<file path="src/rtl/pipeline_run_ctrl_pkg.sv">
// -----------------------------------------------------------------------------
// pipeline_run_ctrl_pkg
//   Shared definitions for the MIPS pipeline execution controller:
//   FSM state encoding, state width and the default drain length.
// -----------------------------------------------------------------------------
package pipeline_run_ctrl_pkg;

    localparam int STATE_W              = 3;
    localparam int DRAIN_CYCLES_DEFAULT = 4;

    typedef enum logic [STATE_W-1:0] {
        ST_IDLE      = 3'd0,
        ST_RUN       = 3'd1,
        ST_STEP_WAIT = 3'd2,
        ST_STEP_EXEC = 3'd3,
        ST_DRAIN     = 3'd4,
        ST_DONE      = 3'd5
    } run_state_e;

    // States in which the pipeline latches advance.
    function automatic logic pipe_active(input run_state_e s);
        return (s == ST_RUN) || (s == ST_STEP_EXEC) || (s == ST_DRAIN);
    endfunction

endpackage

</file>
<file path="src/rtl/sat_counter.sv">
// -----------------------------------------------------------------------------
// sat_counter
//   Up-counter that sticks at all-ones instead of wrapping.
//   Ports:
//     i_clk    system clock
//     i_reset  synchronous active-high reset (count -> 0)
//     i_clear  synchronous clear (count -> 0), lower priority than reset
//     i_inc    increment enable
//     o_count  current count, LEN bits
// -----------------------------------------------------------------------------
module sat_counter #(
    parameter int LEN = 32
) (
    input  logic           i_clk,
    input  logic           i_reset,
    input  logic           i_clear,
    input  logic           i_inc,
    output logic [LEN-1:0] o_count
);

    logic [LEN-1:0] count_q;

    // NOTE: sequential state is written with non-blocking assignments only, so
    // every flop samples the pre-edge values of the others.
    always_ff @(posedge i_clk) begin
        if (i_reset) begin
            count_q <= '0;
        end else if (i_clear) begin
            count_q <= '0;
        end else if (i_inc && (count_q != '1)) begin
            count_q <= count_q + LEN'(1);
        end
    end

    assign o_count = count_q;

endmodule

</file>
<file path="src/rtl/pipeline_run_ctrl.sv">
// -----------------------------------------------------------------------------
// pipeline_run_ctrl
//   Execution controller for the MIPS pipeline. Sequences the datapath in
//   continuous-run or single-step mode, stops fetching on HALT, drains the
//   pipeline until HALT retires and then reports done. Also counts enabled
//   cycles and committed (non-$0) register writes for the debug unit.
//   Ports:
//     i_clk, i_reset       clock, synchronous active-high reset
//     i_start_run          start continuous execution (IDLE only)
//     i_start_step         enter single-step mode (IDLE only)
//     i_step               advance one cycle (STEP_WAIT only)
//     i_halt_fetched       IF holds a HALT opcode
//     i_RegWrite,
//     i_write_reg          write-back stage register-write snoop
//     o_pipe_enable        global pipeline/latch enable
//     o_fetch_enable       PC update / IF enable
//     o_cycle_count        saturating count of enabled cycles
//     o_wb_count           saturating count of committed register writes
//     o_done               program finished
//     o_state              current FSM state
// -----------------------------------------------------------------------------
module pipeline_run_ctrl
    import pipeline_run_ctrl_pkg::*;
#(
    parameter int LEN                  = 32,
    parameter int NB_ADDRESS_REGISTROS = 5,
    parameter int DRAIN_CYCLES         = DRAIN_CYCLES_DEFAULT  // must be >= 1
) (
    input  logic                            i_clk,
    input  logic                            i_reset,
    input  logic                            i_start_run,
    input  logic                            i_start_step,
    input  logic                            i_step,
    input  logic                            i_halt_fetched,
    input  logic                            i_RegWrite,
    input  logic [NB_ADDRESS_REGISTROS-1:0] i_write_reg,
    output logic                            o_pipe_enable,
    output logic                            o_fetch_enable,
    output logic [LEN-1:0]                  o_cycle_count,
    output logic [LEN-1:0]                  o_wb_count,
    output logic                            o_done,
    output logic [STATE_W-1:0]              o_state
);

    localparam int                 DRAIN_W    = $clog2(DRAIN_CYCLES + 1);
    localparam logic [DRAIN_W-1:0] DRAIN_LOAD = DRAIN_W'(DRAIN_CYCLES);
    localparam logic [DRAIN_W-1:0] DRAIN_ONE  = DRAIN_W'(1);

    run_state_e         state_q, state_d;
    logic [DRAIN_W-1:0] drain_q, drain_d;
    logic               halt_seen_q, halt_seen_d;
    logic               clear_cnt;
    logic               pipe_enable_q, fetch_enable_q, done_q;
    logic               wb_inc;

    // Next-state logic.
    // NOTE: every signal gets a default before the case statement so that no
    // path leaves it unassigned, which would otherwise infer a latch.
    always_comb begin
        state_d     = state_q;
        drain_d     = drain_q;
        halt_seen_d = halt_seen_q;
        clear_cnt   = 1'b0;

        case (state_q)
            ST_IDLE: begin
                if (i_start_run) begin
                    state_d     = ST_RUN;
                    clear_cnt   = 1'b1;
                    halt_seen_d = 1'b0;
                end else if (i_start_step) begin
                    state_d     = ST_STEP_WAIT;
                    clear_cnt   = 1'b1;
                    halt_seen_d = 1'b0;
                end
            end

            ST_RUN: begin
                if (i_halt_fetched) begin
                    state_d = ST_DRAIN;
                    drain_d = DRAIN_LOAD;
                end
            end

            // drain_q counts the remaining enabled cycles including this one.
            ST_DRAIN: begin
                drain_d = drain_q - DRAIN_ONE;
                if (drain_q == DRAIN_ONE) begin
                    state_d = ST_DONE;
                end
            end

            ST_STEP_WAIT: begin
                if (i_step) begin
                    state_d = ST_STEP_EXEC;
                end
            end

            // Stepped equivalent of RUN/DRAIN: HALT detection and drain
            // countdown advance once per executed step.
            ST_STEP_EXEC: begin
                state_d = ST_STEP_WAIT;
                if (!halt_seen_q) begin
                    if (i_halt_fetched) begin
                        halt_seen_d = 1'b1;
                        drain_d     = DRAIN_LOAD;
                    end
                end else if (drain_q == DRAIN_ONE) begin
                    state_d = ST_DONE;
                end else begin
                    drain_d = drain_q - DRAIN_ONE;
                end
            end

            ST_DONE: begin
                state_d = ST_DONE;
            end

            default: begin
                state_d = ST_IDLE;
            end
        endcase
    end

    // State register. Outputs are decoded from the next state and registered
    // alongside it, so they line up with state_q without any input-to-output
    // combinational path.
    always_ff @(posedge i_clk) begin
        if (i_reset) begin
            state_q        <= ST_IDLE;
            drain_q        <= '0;
            halt_seen_q    <= 1'b0;
            pipe_enable_q  <= 1'b0;
            fetch_enable_q <= 1'b0;
            done_q         <= 1'b0;
        end else begin
            state_q        <= state_d;
            drain_q        <= drain_d;
            halt_seen_q    <= halt_seen_d;
            pipe_enable_q  <= pipe_active(state_d);
            fetch_enable_q <= (state_d == ST_RUN) ||
                              ((state_d == ST_STEP_EXEC) && !halt_seen_d);
            done_q         <= (state_d == ST_DONE);
        end
    end

    // Writes to $0 are architecturally discarded and never counted.
    assign wb_inc = pipe_enable_q && i_RegWrite && (i_write_reg != '0);

    sat_counter #(.LEN(LEN)) u_cycle_cnt (
        .i_clk   (i_clk),
        .i_reset (i_reset),
        .i_clear (clear_cnt),
        .i_inc   (pipe_enable_q),
        .o_count (o_cycle_count)
    );

    sat_counter #(.LEN(LEN)) u_wb_cnt (
        .i_clk   (i_clk),
        .i_reset (i_reset),
        .i_clear (clear_cnt),
        .i_inc   (wb_inc),
        .o_count (o_wb_count)
    );

    assign o_pipe_enable  = pipe_enable_q;
    assign o_fetch_enable = fetch_enable_q;
    assign o_done         = done_q;
    assign o_state        = state_q;

endmodule

</file>
<file path="config.mk">
export PLATFORM = asap7
export DESIGN_NAME = pipeline_run_ctrl
export DESIGN_NICKNAME = d
export VERILOG_FILES = /design/src/rtl/pipeline_run_ctrl_pkg.sv /design/src/rtl/sat_counter.sv /design/src/rtl/pipeline_run_ctrl.sv
export SDC_FILE = /design/constraint.sdc
export NUM_CORES = 1
export LEC_CHECK = 0
export BUFFER_PORTS_ARGS = -buffer_cell BUFx4_ASAP7_75t_R
export CAP_MARGIN = 20
export CORE_MARGIN = 1.5
export CORE_UTILIZATION = 55
export CORNER = BC
export DETAILED_ROUTE_END_ITERATION = 10
export PLACE_DENSITY = 0.77
export SYNTH_ARGS = -nofsm -noshare
export SYNTH_HDL_FRONTEND = slang
export SYNTH_SLANG_ARGS = --single-unit
</file>
<file path="constraint.sdc">
# times in ps, capacitances in fF
create_clock -name i_clk -period 290 [get_ports i_clk]
set_input_delay 14.5 -clock i_clk [delete_from_list [all_inputs] [get_ports i_clk]]
set_output_delay 14.5 -clock i_clk [all_outputs]
set_load 5 [all_outputs]
</file>
==> results by stage, run 1 <==
Clocking:
- Clock latency on the worst-skew pair, taken at its later pin, is 48 ps.
- TritonCTS built the clock tree.
- The cell chosen for the clock root is BUFx2.
- After clock tree synthesis, the repair step resized 0 gates.
- After clock tree synthesis, the clock-pin slew on the worst setup and hold paths is 26 ps.
- The H-tree depth is 3.
- The clock drives 74 sinks.
- The number of buffers inserted during clock tree synthesis is 9.
- Counting along the longest clock path gives a buffer depth of 2.

Setup path:
- The arrival time at the worst endpoint is 310 ps.
- At the worst endpoint, the required time is 329 ps.
- Across all register-to-register paths, the minimum setup slack is 19 ps.
- The kind of end point of the critical path is a flip-flop.
- The capture instance of the worst register-to-register path is u_cycle_cnt.o_count[29].
- The worst register-to-register path begins at u_cycle_cnt.o_count[3].
- The worst setup path is of the flip-flop to flip-flop kind.
- Along the worst path, the maximum fanout reaches 10.
- Measured in cells, the most critical reg-to-reg path has a length of 6.
- The worst setup path is launched from a flip-flop.

Global route:
- The total congestion overflow after global routing is 0.
- The total global routing track utilization is 7.69%.
- The first global-routing pass estimated 1.73 mm of wire.
- The maximum number of pins on one net before global-route repair is 24.
- The via count of the first global-routing pass is 3875.

STA:
- The transition time at the pin with the least slew margin is 60.6 ps.
- The headroom to the max-slew limit is 81.0%.
- Setup repair after global routing left no endpoint under its margin.
- The maximum operating frequency is 3680 MHz.
- The part of the cycle the worst path needs is 93.6%.
- The final worst slack is 18.6 ps.
- The final-report max-slew violation count was 0.
- On the final layout, the worst hold slack is 4.17 ps.
- The total negative setup slack is 0 ps.
- The final number of hold-violating endpoints was 0.
- The clock arrives with 5.18 ps of skew.
- The final critical-path required period is 271 ps.
- The setup violation total in the final timing report is 0.

Place:
- The number of placed instances, taps included is 581.
- The placed standard-cell area is 65.2 sq um.
- Detailed placement finished with a half-perimeter wire length of 828 um.
- Port buffering added 81 buffers.
- At the placement stage, the worst setup path has a slack of 18.9 ps.
- Routability-driven placement finished with a final weighted congestion of 0.505.

Floorplanning:
- The core region is 97.1 sq um.
- The die is 13.0 um tall.
- The die covers 170 sq um.
- The boundary pin count is 82.
- For this configuration, the core starts out at a cell density of 57.0%.
- The floorplan has 36 rows.
- The die is 13.0 um wide.

Route:
- The DRC marker count from the first detailed-route iteration is 114.
- The number of antenna-violating nets in the routed design is 0.
- For this run, design rule violations remaining after detail routing come to 0.
- Across all layers, the routed design uses 4103 vias.
- For this run, the detailed router's first-pass iteration total came to 4.
- The total detailed-routing wirelength is 1.06 mm.
- After detailed routing, the average wire length per cell comes to 1.76 um.
- The number of vias per cell after detailed routing is 6.84.

Power and ir drop:
- The portion of total power attributed to sequential cells is 49.6%.
- The share of total power dissipated in the clock network is 35.2%.
- The combinational share of power is 15.2%.
- IR analysis of the VDD net gives a maximum drop of 4.39 mV.
- Cell internal power was estimated by the tool at 596 uW.
- For this design the ratio of total power to cell area is 12100 nW/um^2.
- Net switching is 26.9% of the power.
- Summed over all cells, the static leakage comes to 43.5 nW.
- The switching power summed over all nets is 219 uW.
- Total power for the finished layout comes to 816 uW.

Synth:
- The synthesized design spends more area on one cell type than any other, namely DFFHQNx1.
- The number of flip-flops and latches in the synthesized netlist is 74.
- The net count of the mapped netlist is 449.
- The sequential-to-total area share from yosys stat is 39.0%.
- The commonest cells after synthesis are INVx1, DFFHQNx1, OR3x1.
- The async set-reset flop share out of synthesis is 0%.
- For this run, the leading register cell type out of synthesis is DFFHQNx1.
- In this run the mean area of a mapped cell was 0.127 sq um.
- Summing every instance area after synthesis gives 55.3 sq um.
- The synthesized netlist contains 35 unique library cells.
- In the post-synthesis netlist, the biggest area contributors are DFFHQNx1, INVx1, OAI21x1, OR3x1, AND3x1.
- The share of synthesized area in the top cell type comes to 39.0%.
- The most repeated cell in the gate-level netlist after synthesis is INVx1.
- After technology mapping, the gate count stands at 437.
- The number of warnings issued by yosys is 1.

Finish:
- Relative to the synthesized area, the layout overhead comes to 21.6%.
- Of the cells placed in the final design, the portion with a size suffix greater than 1 is 35.2%.
- With fillers left out, the area of the finished cells amounts to 67.3 sq um.
- The antenna cell count is 0.
- After the last flow step, the layout net total stands at 535.
- Fill cells in the final layout number 537.
- The non-filler instance count after layout is 600.
- The final core utilization is 69.3%.

Min path:
- The worst hold path passes through 5 cells.
- The worst hold-check path type is input port to flip-flop.
- The launch point of the worst hold path is i_reset.
- The hold path endpoint is drain_q[0].

Outcome:
- The flow ran to the end, and the final reports show no timing, DRC or antenna violations.

Job:
- The number of violations of the max-capacitance limit is 0.
cell type report:
cell class | count | area, sq um | area share (%)
multi-input cells | 266 | 28.9 | 42.9
flip-flops and latches | 74 | 21.6 | 32.1
repair buffers | 91 | 9.27 | 13.8
inverters | 81 | 3.54 | 5.27
well taps | 72 | 2.10 | 3.12
clock buffers | 14 | 1.75 | 2.60
clock inverters | 2 | 0.146 | 0.217
flip-flops by register name, summed over array words and instances (netlist names):
name	count
u_cycle_cnt.o_count	32
o_state	3
u_wb_cnt.o_count	32
drain_q	3
halt_seen_q	1
o_done	1
o_pipe_enable	1
o_fetch_enable	1
kinds of logic after synthesis:
family	share of synthesized area [%]
AND/OR/NAND/NOR	28.1
flip-flops	39.0
AO/OA/AOI/OAI	20.9
XOR/XNOR	3.24
buffers and inverters	8.75
cell usage in the layout, fill, tap and decap left out, types with 9 or more instances in the layout:
cell type and n:
OAI21x1 29, DFFHQNx1 74, AND2x2 14, XNOR2x2 9
OA21x2 12, BUFx4 81, INVx1 81, OR2x2 12
OR3x1 31, OA211x2 17, OR5x1 9, AOI21x1 12
NAND2x1 13, AO21x1 11, BUFx2 13, NOR2x1 12
AND3x1 26, OR4x1 18
power by group through the flow:
stage	clock network [mW]	registers, mW	logic, mW
after floorplan	0	0.414	0.103
after global placement	0	0.420	0.122
after detailed placement	0	0.420	0.123
after CTS	0.291	0.404	0.124
after global routing	0.303	0.405	0.129
final	0.287	0.405	0.124
worst max-delay path, stage by stage, from the launching register on:
cell and delay, ps:
DFFHQNx1 47, OR4x2 41, OR5x1 60, OR5x1 46, OR4x1 36, OAI21x1 11, AND3x2 21
per-layer routing:
layer / routed length, um / GRT usage, %
M2: 409 / 16.7
M3: 526 / 15.9
M4: 86 / 2.64
M5: 35 / 2.08
M6: 0 / 0
M7: 0 / 0
worst max-delay path by stage:
| stage | start | end | slack (ps) |
|---|---|---|---|
| 2_1_floorplan | u_cycle_cnt.o_count[2] | u_cycle_cnt.o_count[29] | 38 |
| 3_3_place_gp | u_cycle_cnt.o_count[3] | u_cycle_cnt.o_count[29] | 21 |
| 3_5_place_dp | u_cycle_cnt.o_count[3] | u_cycle_cnt.o_count[29] | 19 |
| 4_1_cts | u_cycle_cnt.o_count[3] | u_cycle_cnt.o_count[29] | 19 |
| 5_1_grt | u_cycle_cnt.o_count[1] | u_cycle_cnt.o_count[29] | 12 |
| 6_report | u_cycle_cnt.o_count[3] | u_cycle_cnt.o_count[29] | 19 |
what timing repair did:
| item | in CTS | in global routing |
|---|---|---|
| hold buffers | 3 | 0 |
| hold endpoints to repair | 7 | 0 |
| setup buffers | 0 | 0 |
No activity file was read; power rests on OpenSTA's default activity.
==> run 2: changes to the inputs <==
==> constraint.sdc (replaced) <==
# times in ps, capacitances in fF
create_clock -name i_clk -period 280 [get_ports i_clk]
set_input_delay 14 -clock i_clk [delete_from_list [all_inputs] [get_ports i_clk]]
set_output_delay 14 -clock i_clk [all_outputs]
set_load 5 [all_outputs]
==> run 2 against run 1 <==
  * Sequential share of layout area barely moved
  * Critical path type unchanged
  * Maximum frequency rose by 2.7%
  * Combinational power barely moved
==> results by stage, run 2 (synthesized netlist as in run 1, its figures left out) <==
Outcome:
- The flow ran to the end, and the final reports show no timing, DRC or antenna violations.

Floorplanning:
- The placement row count is 36 (unchanged).
- The boundary pin count is 82 (unchanged).
- The floorplan die area is 170 sq um (unchanged).
- The overall die width is 13.0 um (unchanged).
- The core area was 97.1 sq um (unchanged).
- The effective utilization at floorplan is 57.0% (unchanged).
- The die height was 13.0 um (unchanged).

Route:
- The total DRC errors in the routed layout came to 0 (unchanged).
- The via count came to 4000 (-2.5%).
- The wire length the detailed router placed on M2 is 396 um (-3.2%).
- The routed length on M3 is 515 um (-2.1%).
- The total detailed-routing wirelength is 1.03 mm (-2.2%).
- The number of antenna-violating nets in the routed design is 0 (unchanged).
- The average routed wire per standard cell is 1.72 um (-2.5%).
- The first-pass iteration count of the detailed router was 4 (unchanged).
- The DRC marker count from the first detailed-route iteration came to 104 (-8.8%).
- The number of vias per cell after detailed routing is 6.64 (-2.8%).
- The total M4 wirelength after detailed routing is 83 um (-3.5%).

Clocking:
- The number of buffers inserted during clock tree synthesis is 9 (unchanged).
- The H-tree depth is 3 (unchanged).
- The number of resized instances in the post-cts repair step is 0 (unchanged).
- TritonCTS built the clock tree.
- The CTS sink count is 74 (unchanged).
- In this run the clock root is driven by a BUFx2.
- The post-CTS clock slew at the launch and capture registers of the worst setup and hold paths came to 28 ps (+2 ps).
- The number of setup buffers added after CTS is 0 (unchanged).
- The maximum number of buffers from clock root to sink came to 2 (unchanged).
- The number of buffers inserted for hold repair after clock tree synthesis is 3 (unchanged).
- The clock latency on the worst-skew pair was 48 ps (about the same).

Global route:
- The maximum number of pins on one net before global-route repair is 56 (+130%).
- The total global routing track utilization came to 7.63% (-0.059 points).
- The total congestion overflow after global routing is 0 (unchanged).
- The first-pass GRT wire length is 1.72 mm (-0.81%).
- The via count of the first global-routing pass is 3929 (+1.4%).

STA:
- The transition time at the pin with the least slew margin is 64.4 ps (+3.79 ps).
- The headroom to the max-slew limit is 79.9% (-1.2 points).
- The final-report max-slew violation count is 0 (unchanged).
- Setup repair after global routing left no endpoint under its margin.
- The total negative setup slack is 0 ps (unchanged).
- The final worst slack was 15.7 ps (-2.93 ps).
- The setup violation total in the final timing report was 0 (unchanged).
- The clock skew after layout came to 5.18 ps (-0.000200 ps).
- The maximum operating frequency came to 3780 MHz (+2.7%).
- The final critical-path required period is 264 ps (-7.07 ps).
- The final number of hold-violating endpoints is 0 (unchanged).
- The part of the cycle the worst path needs is 94.4% (+0.82 points).

Finish:
- The share of post-route cells with drive strength above 1 is 35.5% (+0.24 points).
- The number of fill cells in the layout came to 572 (+6.5%).
- The antenna cell count is 0 (unchanged).
- The synthesis-to-layout area growth is 21.7% (about the same).
- The post-route standard cell area excluding fillers is 67.3 sq um (about the same).
- In the layout the commonest cells are INVx1, BUFx4, DFFHQNx1.
- The final-stage net count came to 537 (+0.37%).

Place:
- The number of I/O port buffers is 81 (unchanged).
- The placed standard-cell area was 65.3 sq um (+0.18%).
- The detailed-placement wirelength estimate came to 797 um (-3.6%).
- The global placer's final weighted congestion is 0.506 (+0.24%).
- The post-placement setup slack is 15.6 ps (-3.30 ps).

Setup path:
- The critical path buffer and inverter count was 0 (unchanged).
- The arrival time at the worst endpoint is 304 ps (-6 ps).
- The cell class contributing the biggest share of worst-path delay is simple AND/OR/NAND/NOR gates.
- The kind of end point of the critical path is a flip-flop.
- Walking the worst path, the cells encountered are OR4x2, OR5x1, OR5x1, OR4x1, OAI21x1, AND3x2.
- The type of the worst setup path is flip-flop to flip-flop.
- The maximum single-stage delay on the critical path was 58 ps (about the same).
- The endpoint required time on the critical path is 319 ps (-9 ps).
- In this design, the critical path's most frequently occurring cell is OR5x1.
- The maximum fanout encountered on the critical timing path is 10 (unchanged).
- The cell at the slowest stage of the critical path is OR5x1.
- The reg2reg setup slack was 16 ps (-3 ps).
- The startpoint type of the worst setup path is a flip-flop.

Power and ir drop:
- The combinational share of power is 15.0% (-0.2 points).
- The clock share of power was 34.4% (-0.8 points).
- The worst IR drop on VDD is 4.90 mV (+12%).
- The leakage power summed over all cells came to 43.8 nW (+0.74%).
- The internal portion of total power was 593 uW (-0.53%).
- The portion of total power attributed to sequential cells is 50.6% (+1.0 points).
- The power density relative to cell area is 12300 nW/um^2 (+1.5%).
- The switching share of power was 28.4% (+1.5 points).
- The final total power is 828 uW (+1.6%).
- The switching power summed over all nets was 235 uW (+7.3%).

Job:
- The number of violations of the max-capacitance limit came to 0 (unchanged).

Min path:
- The worst hold-check path type is input port to flip-flop.
==> run 2: cell types whose count changed in the layout (fill, tap and decap cells not counted) <==
cell	previous run	this run
BUFx12	2	1
BUFx3	4	7
INVx5	0	2
BUFx6f	3	2
BUFx2	13	12
==> run 2: stage by stage <==
stage / std cells / util (%) / hold WS (ps)
2_1_floorplan: 437 / - / 27.2
3_3_place_gp: 583 / 67.2 / 32.5
3_5_place_dp: 583 / 67.2 / 33.4
4_1_cts: 602 / 69.3 / 0.693
5_1_grt: 602 / 69.3 / 0.476
6_report: 602 / 69.3 / 2.62
==> run 2: worst paths after layout <==
| kind | start | to | cells past startpoint |
|---|---|---|---|
| hold / removal | i_reset | drain_q[0] | 5 |
| hold reg to reg | u_cycle_cnt.o_count[31] | u_cycle_cnt.o_count[31] | 1 |
| setup reg to reg | u_cycle_cnt.o_count[3] | u_cycle_cnt.o_count[29] | 6 |
| setup / recovery | u_cycle_cnt.o_count[3] | u_cycle_cnt.o_count[29] | 6 |
==> run 2: metal layers <==
metal / share of wire (%) / GRT usage [%] / vias up
M3: 50 / 16.0 / 199
M5: 3.8 / 2.52 / 0
M7: 0 / 0 / -
M6: 0 / 0 / 0
M1: - / - / 1669
M4: 8.0 / 2.17 / 56
M2: 38 / 16.3 / 2076
==> run 2: power groups by stage <==
stage               combinational, mW  clock [mW]  sequential, mW
global placement                0.124           0           0.435
global route                    0.130       0.301           0.420
floorplan                       0.107           0           0.429
finish                          0.124       0.285           0.419
detailed placement              0.124           0           0.435
CTS                             0.125       0.289           0.419
==> run 2: worst register-to-register path: stages (launching register included) <==
cell and delay [ps]:
DFFHQNx1 47, OR4x2 35, OR5x1 58, OR5x1 48, OR4x1 37, OAI21x1 11
AND3x2 21
==> run 2: cell type report <==
type	instances	area, sq um	area share [%]
clock buffers	12	1.44	2.15
well taps	72	2.10	3.12
repair buffers	93	9.39	14.0
flip-flops and latches	74	21.6	32.1
inverters	81	3.54	5.27
clock inverters	4	0.350	0.520
multi-input cells	266	28.9	42.9
==> run 3: changes to the inputs <==
--- a/config.mk
+++ b/config.mk
@@ -5,13 +5,14 @@
 export SDC_FILE = /design/constraint.sdc
 export NUM_CORES = 1
 export LEC_CHECK = 0
+export ABC_AREA = 1
 export BUFFER_PORTS_ARGS = -buffer_cell BUFx4_ASAP7_75t_R
 export CAP_MARGIN = 20
 export CORE_MARGIN = 1.5
 export CORE_UTILIZATION = 55
 export CORNER = BC
 export DETAILED_ROUTE_END_ITERATION = 10
-export PLACE_DENSITY = 0.77
+export PLACE_DENSITY = 0.75
 export SYNTH_ARGS = -nofsm -noshare
 export SYNTH_HDL_FRONTEND = slang
 export SYNTH_SLANG_ARGS = --single-unit
==> run 3 against run 2 <==
  * Utilization down 4.7 points
  * Non-clock buffer count unchanged
  * Via count up 43%
  * Die area up 33%
  * Register-to-register slack better by 25 ps
  * Worst hold slack better by 3.5 ps
  * Area after synthesis up 44%
  * Final area up 37%
  * Sequential share of layout area down 8.6 points
  * Total power up 21%
  * Largest cell class unchanged
==> results by stage, run 3 <==
Global route:
- The total global routing track utilization is 8.78% (+1.1 points).
- The first-pass GRT wire length is 2.62 mm (+53%).
- The total congestion overflow after global routing is 0 (unchanged).
- The maximum number of pins on one net before global-route repair came to 30 (-46%).
- The via count of the first global-routing pass is 5451 (+39%).

Floorplanning:
- The effective utilization at floorplan is 56.0% (-0.91 points).
- The boundary pin count is 82 (unchanged).
- The floorplan die area is 226 sq um (+33%).
- The core area was 142 sq um (+47%).
- The overall die width is 15.0 um (+15%).
- The placement row count was 44 (+22%).
- The die height is 15.0 um (+15%).

Finish:
- The final-stage net count is 802 (+49%).
- From synthesis to final layout, the design area changed by 15.3%.
- The most common cell after layout, fill and taps aside is NAND2x1.
- The non-filler instance count after layout is 883 (+47%).
- Leaving out fill and tap cells, the most frequent cells in the layout are NAND2x1, NOR2x1, INVx1.
- The number of fill cells in the layout is 819 (+43%).
- The share of post-route cells with drive strength above 1 came to 24.2% (-11 points).
- The post-route standard cell area excluding fillers was 92.0 sq um (+37%).
- The antenna cell count was 0 (unchanged).

Setup path:
- The maximum single-stage delay on the critical path was 57 ps (about the same).
- The number of cells on the worst reg-to-reg path was 8 (+2).
- The reg2reg setup slack is 41 ps (+25 ps).
- On the critical path, the stage with the largest delay is an instance of DFFHQNx1.
- The capture instance of the worst register-to-register path is u_wb_cnt.o_count[18].
- The critical path goes through NOR2x2, NAND2x2, NOR2x2, NAND2x2, OAI21x1, BUFx6f, OR2x4, AOI21x1.
- The arrival time at the worst endpoint came to 277 ps (-26 ps).
- The type of the worst setup path is flip-flop to flip-flop.
- The cell class contributing the biggest share of worst-path delay is simple AND/OR/NAND/NOR gates.
- The worst setup path is captured at a flip-flop.
- The critical path buffer and inverter count was 1 (+1).
- The startpoint identified for the worst register-to-register timing path is u_wb_cnt.o_count[0].
- The startpoint type of the worst setup path is a flip-flop.
- The maximum fanout encountered on the critical timing path was 26 (+16).
- The endpoint required time on the critical path is 319 ps (about the same).

STA:
- The maximum operating frequency is 4190 MHz (+11%).
- The total negative setup slack is 0 ps (unchanged).
- Setup repair after global routing left no endpoint under its margin.
- The final-report max-slew violation count is 0 (unchanged).
- The clock skew after layout came to 3.25 ps (-1.93 ps).
- The headroom to the max-slew limit is 74.9% (-5.0 points).
- The part of the cycle the worst path needs is 85.3% (-9.1 points).
- The transition time at the pin with the least slew margin is 80.4 ps (+16.0 ps).
- The final number of hold-violating endpoints is 0 (unchanged).
- The final critical-path required period is 239 ps (-25.5 ps).
- The setup violation total in the final timing report is 0 (unchanged).
- The worst hold margin is 6.15 ps (+3.53 ps).

Min path:
- In this run the worst hold path is classified as input port to flip-flop.
- The path with the worst hold slack has its endpoint at o_state[1].
- In this run the most critical hold path is launched from i_start_run.
- The hold-critical path depth is 4 (-1).

Clocking:
- The number of buffers inserted during clock tree synthesis came to 9 (unchanged).
- The number of resized instances in the post-cts repair step is 0 (unchanged).
- The CTS sink count was 74 (unchanged).
- The H-tree depth is 3 (unchanged).
- In this run the clock root is driven by a BUFx4.
- The post-CTS clock slew at the launch and capture registers of the worst setup and hold paths is 19 ps (-9 ps).
- The clock latency on the worst-skew pair came to 49 ps (about the same).
- The number of setup buffers added after CTS came to 0 (unchanged).
- The number of buffers inserted for hold repair after clock tree synthesis was 4 (+1).
- The maximum number of buffers from clock root to sink was 2 (unchanged).
- The CTS tree is built.

Power and ir drop:
- The leakage power summed over all cells is 55.5 nW (+27%).
- The worst IR drop on VDD is 5.04 mV (+2.7%).
- The power density relative to cell area is 10900 nW/um^2 (-12%).

Synth:
- The top cell type by total area after synthesis is DFFHQNx1.
- The async set-reset flop share out of synthesis is 0% (unchanged).
- By area the synthesized netlist is led by DFFHQNx1, NAND2x1, NOR2x1, AOI21x1, OAI21x1.
- The top-area cell type share of the netlist area was 27.0% (-12 points).
- The most repeated cell in the gate-level netlist after synthesis is NAND2x1.
- The post-synthesis cell area is 79.8 sq um (+44%).
- The average size of a mapped cell is 0.113 sq um (-11%).
- The number of flip-flops and latches in the synthesized netlist was 74 (unchanged).
- The net count of the mapped netlist was 718 (+60%).
- The number of warnings issued by yosys came to 1 (unchanged).
- The most frequently used flop master after synthesis is DFFHQNx1.
- The sequential-to-total area share from yosys stat was 27.0% (-12 points).
- The synthesized netlist cell count is 706 (+62%).
- By count the netlist is led by NAND2x1, NOR2x1, INVx1.
- The count of different cell masters after synthesis is 30 (-14%).

Route:
- The total detailed-routing wirelength is 1.60 mm (+55%).
- The average routed wire per standard cell came to 1.81 um (+5.4%).
- The wire length the detailed router placed on M2 is 667 um (+68%).
- The DRC marker count from the first detailed-route iteration is 120 (+15%).
- The total DRC errors in the routed layout is 0 (unchanged).
- The number of antenna-violating nets in the routed design is 0 (unchanged).
- The number of vias per cell after detailed routing was 6.47 (-2.7%).
- The routed length on M3 is 762 um (+48%).
- The via count is 5711 (+43%).
- The first-pass iteration count of the detailed router is 3 (-1).
- The total M4 wirelength after detailed routing came to 127 um (+53%).

Job:
- The number of violations of the max-capacitance limit is 0 (unchanged).

Place:
- The detailed-placement wirelength estimate came to 1.28 mm (+61%).
- The number of placed instances, taps included is 863 (+48%).
- The global placer's final weighted congestion was 0.544 (+7.3%).
- The placed standard-cell area is 89.3 sq um (+37%).
- The number of I/O port buffers is 81 (unchanged).

Outcome:
- The run finished with clean final reports.
-- run 3: changes by cell type in the layout (fill, tap and decap cells not counted), sizes merged, moves of 12 or more --
cell / previous run / this run
NAND2: 13 / 154
NOR2: 12 / 138
AOI21: 12 / 56
OR3: 35 / 1
INV: 85 / 112
XOR2: 0 / 21
OR4: 21 / 1
AND3: 27 / 8
OAI21: 29 / 48
OA211: 17 / 0
OA21: 12 / 24
-- run 3: cell type report --
type	instances	area (sq um)	share of cell area, %
multi-input cells	501	51.1	55.6
well taps	88	2.57	2.79
repair buffers	93	9.37	10.2
flip-flops and latches	74	21.6	23.4
inverters	111	4.97	5.40
clock inverters	1	0.0729	0.0792
clock buffers	15	2.33	2.53
-- run 3: power breakdown --
part           switching [mW]  total [mW]  internal (mW)
Sequential            0.00795       0.417          0.409
Clock                   0.153       0.372          0.219
Combinational           0.146       0.210         0.0639
-- run 3: routing by layer --
| layer | up-vias | track usage, % | share of wire, % |
|---|---|---|---|
| M1 | 2334 | - | - |
| M2 | 3050 | 20.6 | 42 |
| M3 | 274 | 17.3 | 48 |
| M4 | 53 | 2.25 | 7.9 |
| M5 | 0 | 2.46 | 2.5 |
| M6 | 0 | 0 | 0 |
| M7 | - | 0 | 0 |
-- run 3: per-stage QoR --
stage	setup WS (ps)	util, %	total power [mW]
finish	41.1	64.6	0.999
global route	31.5	64.6	1.02
CTS	41.6	64.6	1.00
detailed placement	42.2	62.7	0.642
global placement	46.0	62.7	0.641
floorplan	57.7	-	0.621
-- run 3: cell families after synthesis --
group           after synthesis  synth area share (%)
compound gates              135                  19.3
xor+xnor                     21                  4.22
buf+inv                     131                  8.88
flops                        74                  27.0
simple gates                345                  40.6
-- run 3: worst max path at each step --
stage,startpoint,endpoint,slack [ps],depth (start not counted)
2_1_floorplan,u_wb_cnt.o_count[0],u_wb_cnt.o_count[26],58,9
3_3_place_gp,u_wb_cnt.o_count[0],u_wb_cnt.o_count[18],46,8
3_5_place_dp,u_wb_cnt.o_count[0],u_wb_cnt.o_count[18],42,8
4_1_cts,u_wb_cnt.o_count[0],u_wb_cnt.o_count[18],42,8
5_1_grt,u_wb_cnt.o_count[0],u_wb_cnt.o_count[18],32,8
6_report,u_wb_cnt.o_count[0],u_wb_cnt.o_count[18],41,8
-- run 3: worst register-to-register path, stage by stage, from the launching register on --
cell      delay, ps
DFFHQNx1         57
NOR2x2           24
NAND2x2          25
NOR2x2           22
NAND2x2          17
OAI21x1          17
BUFx6f           27
OR2x4            32
AOI21x1           9
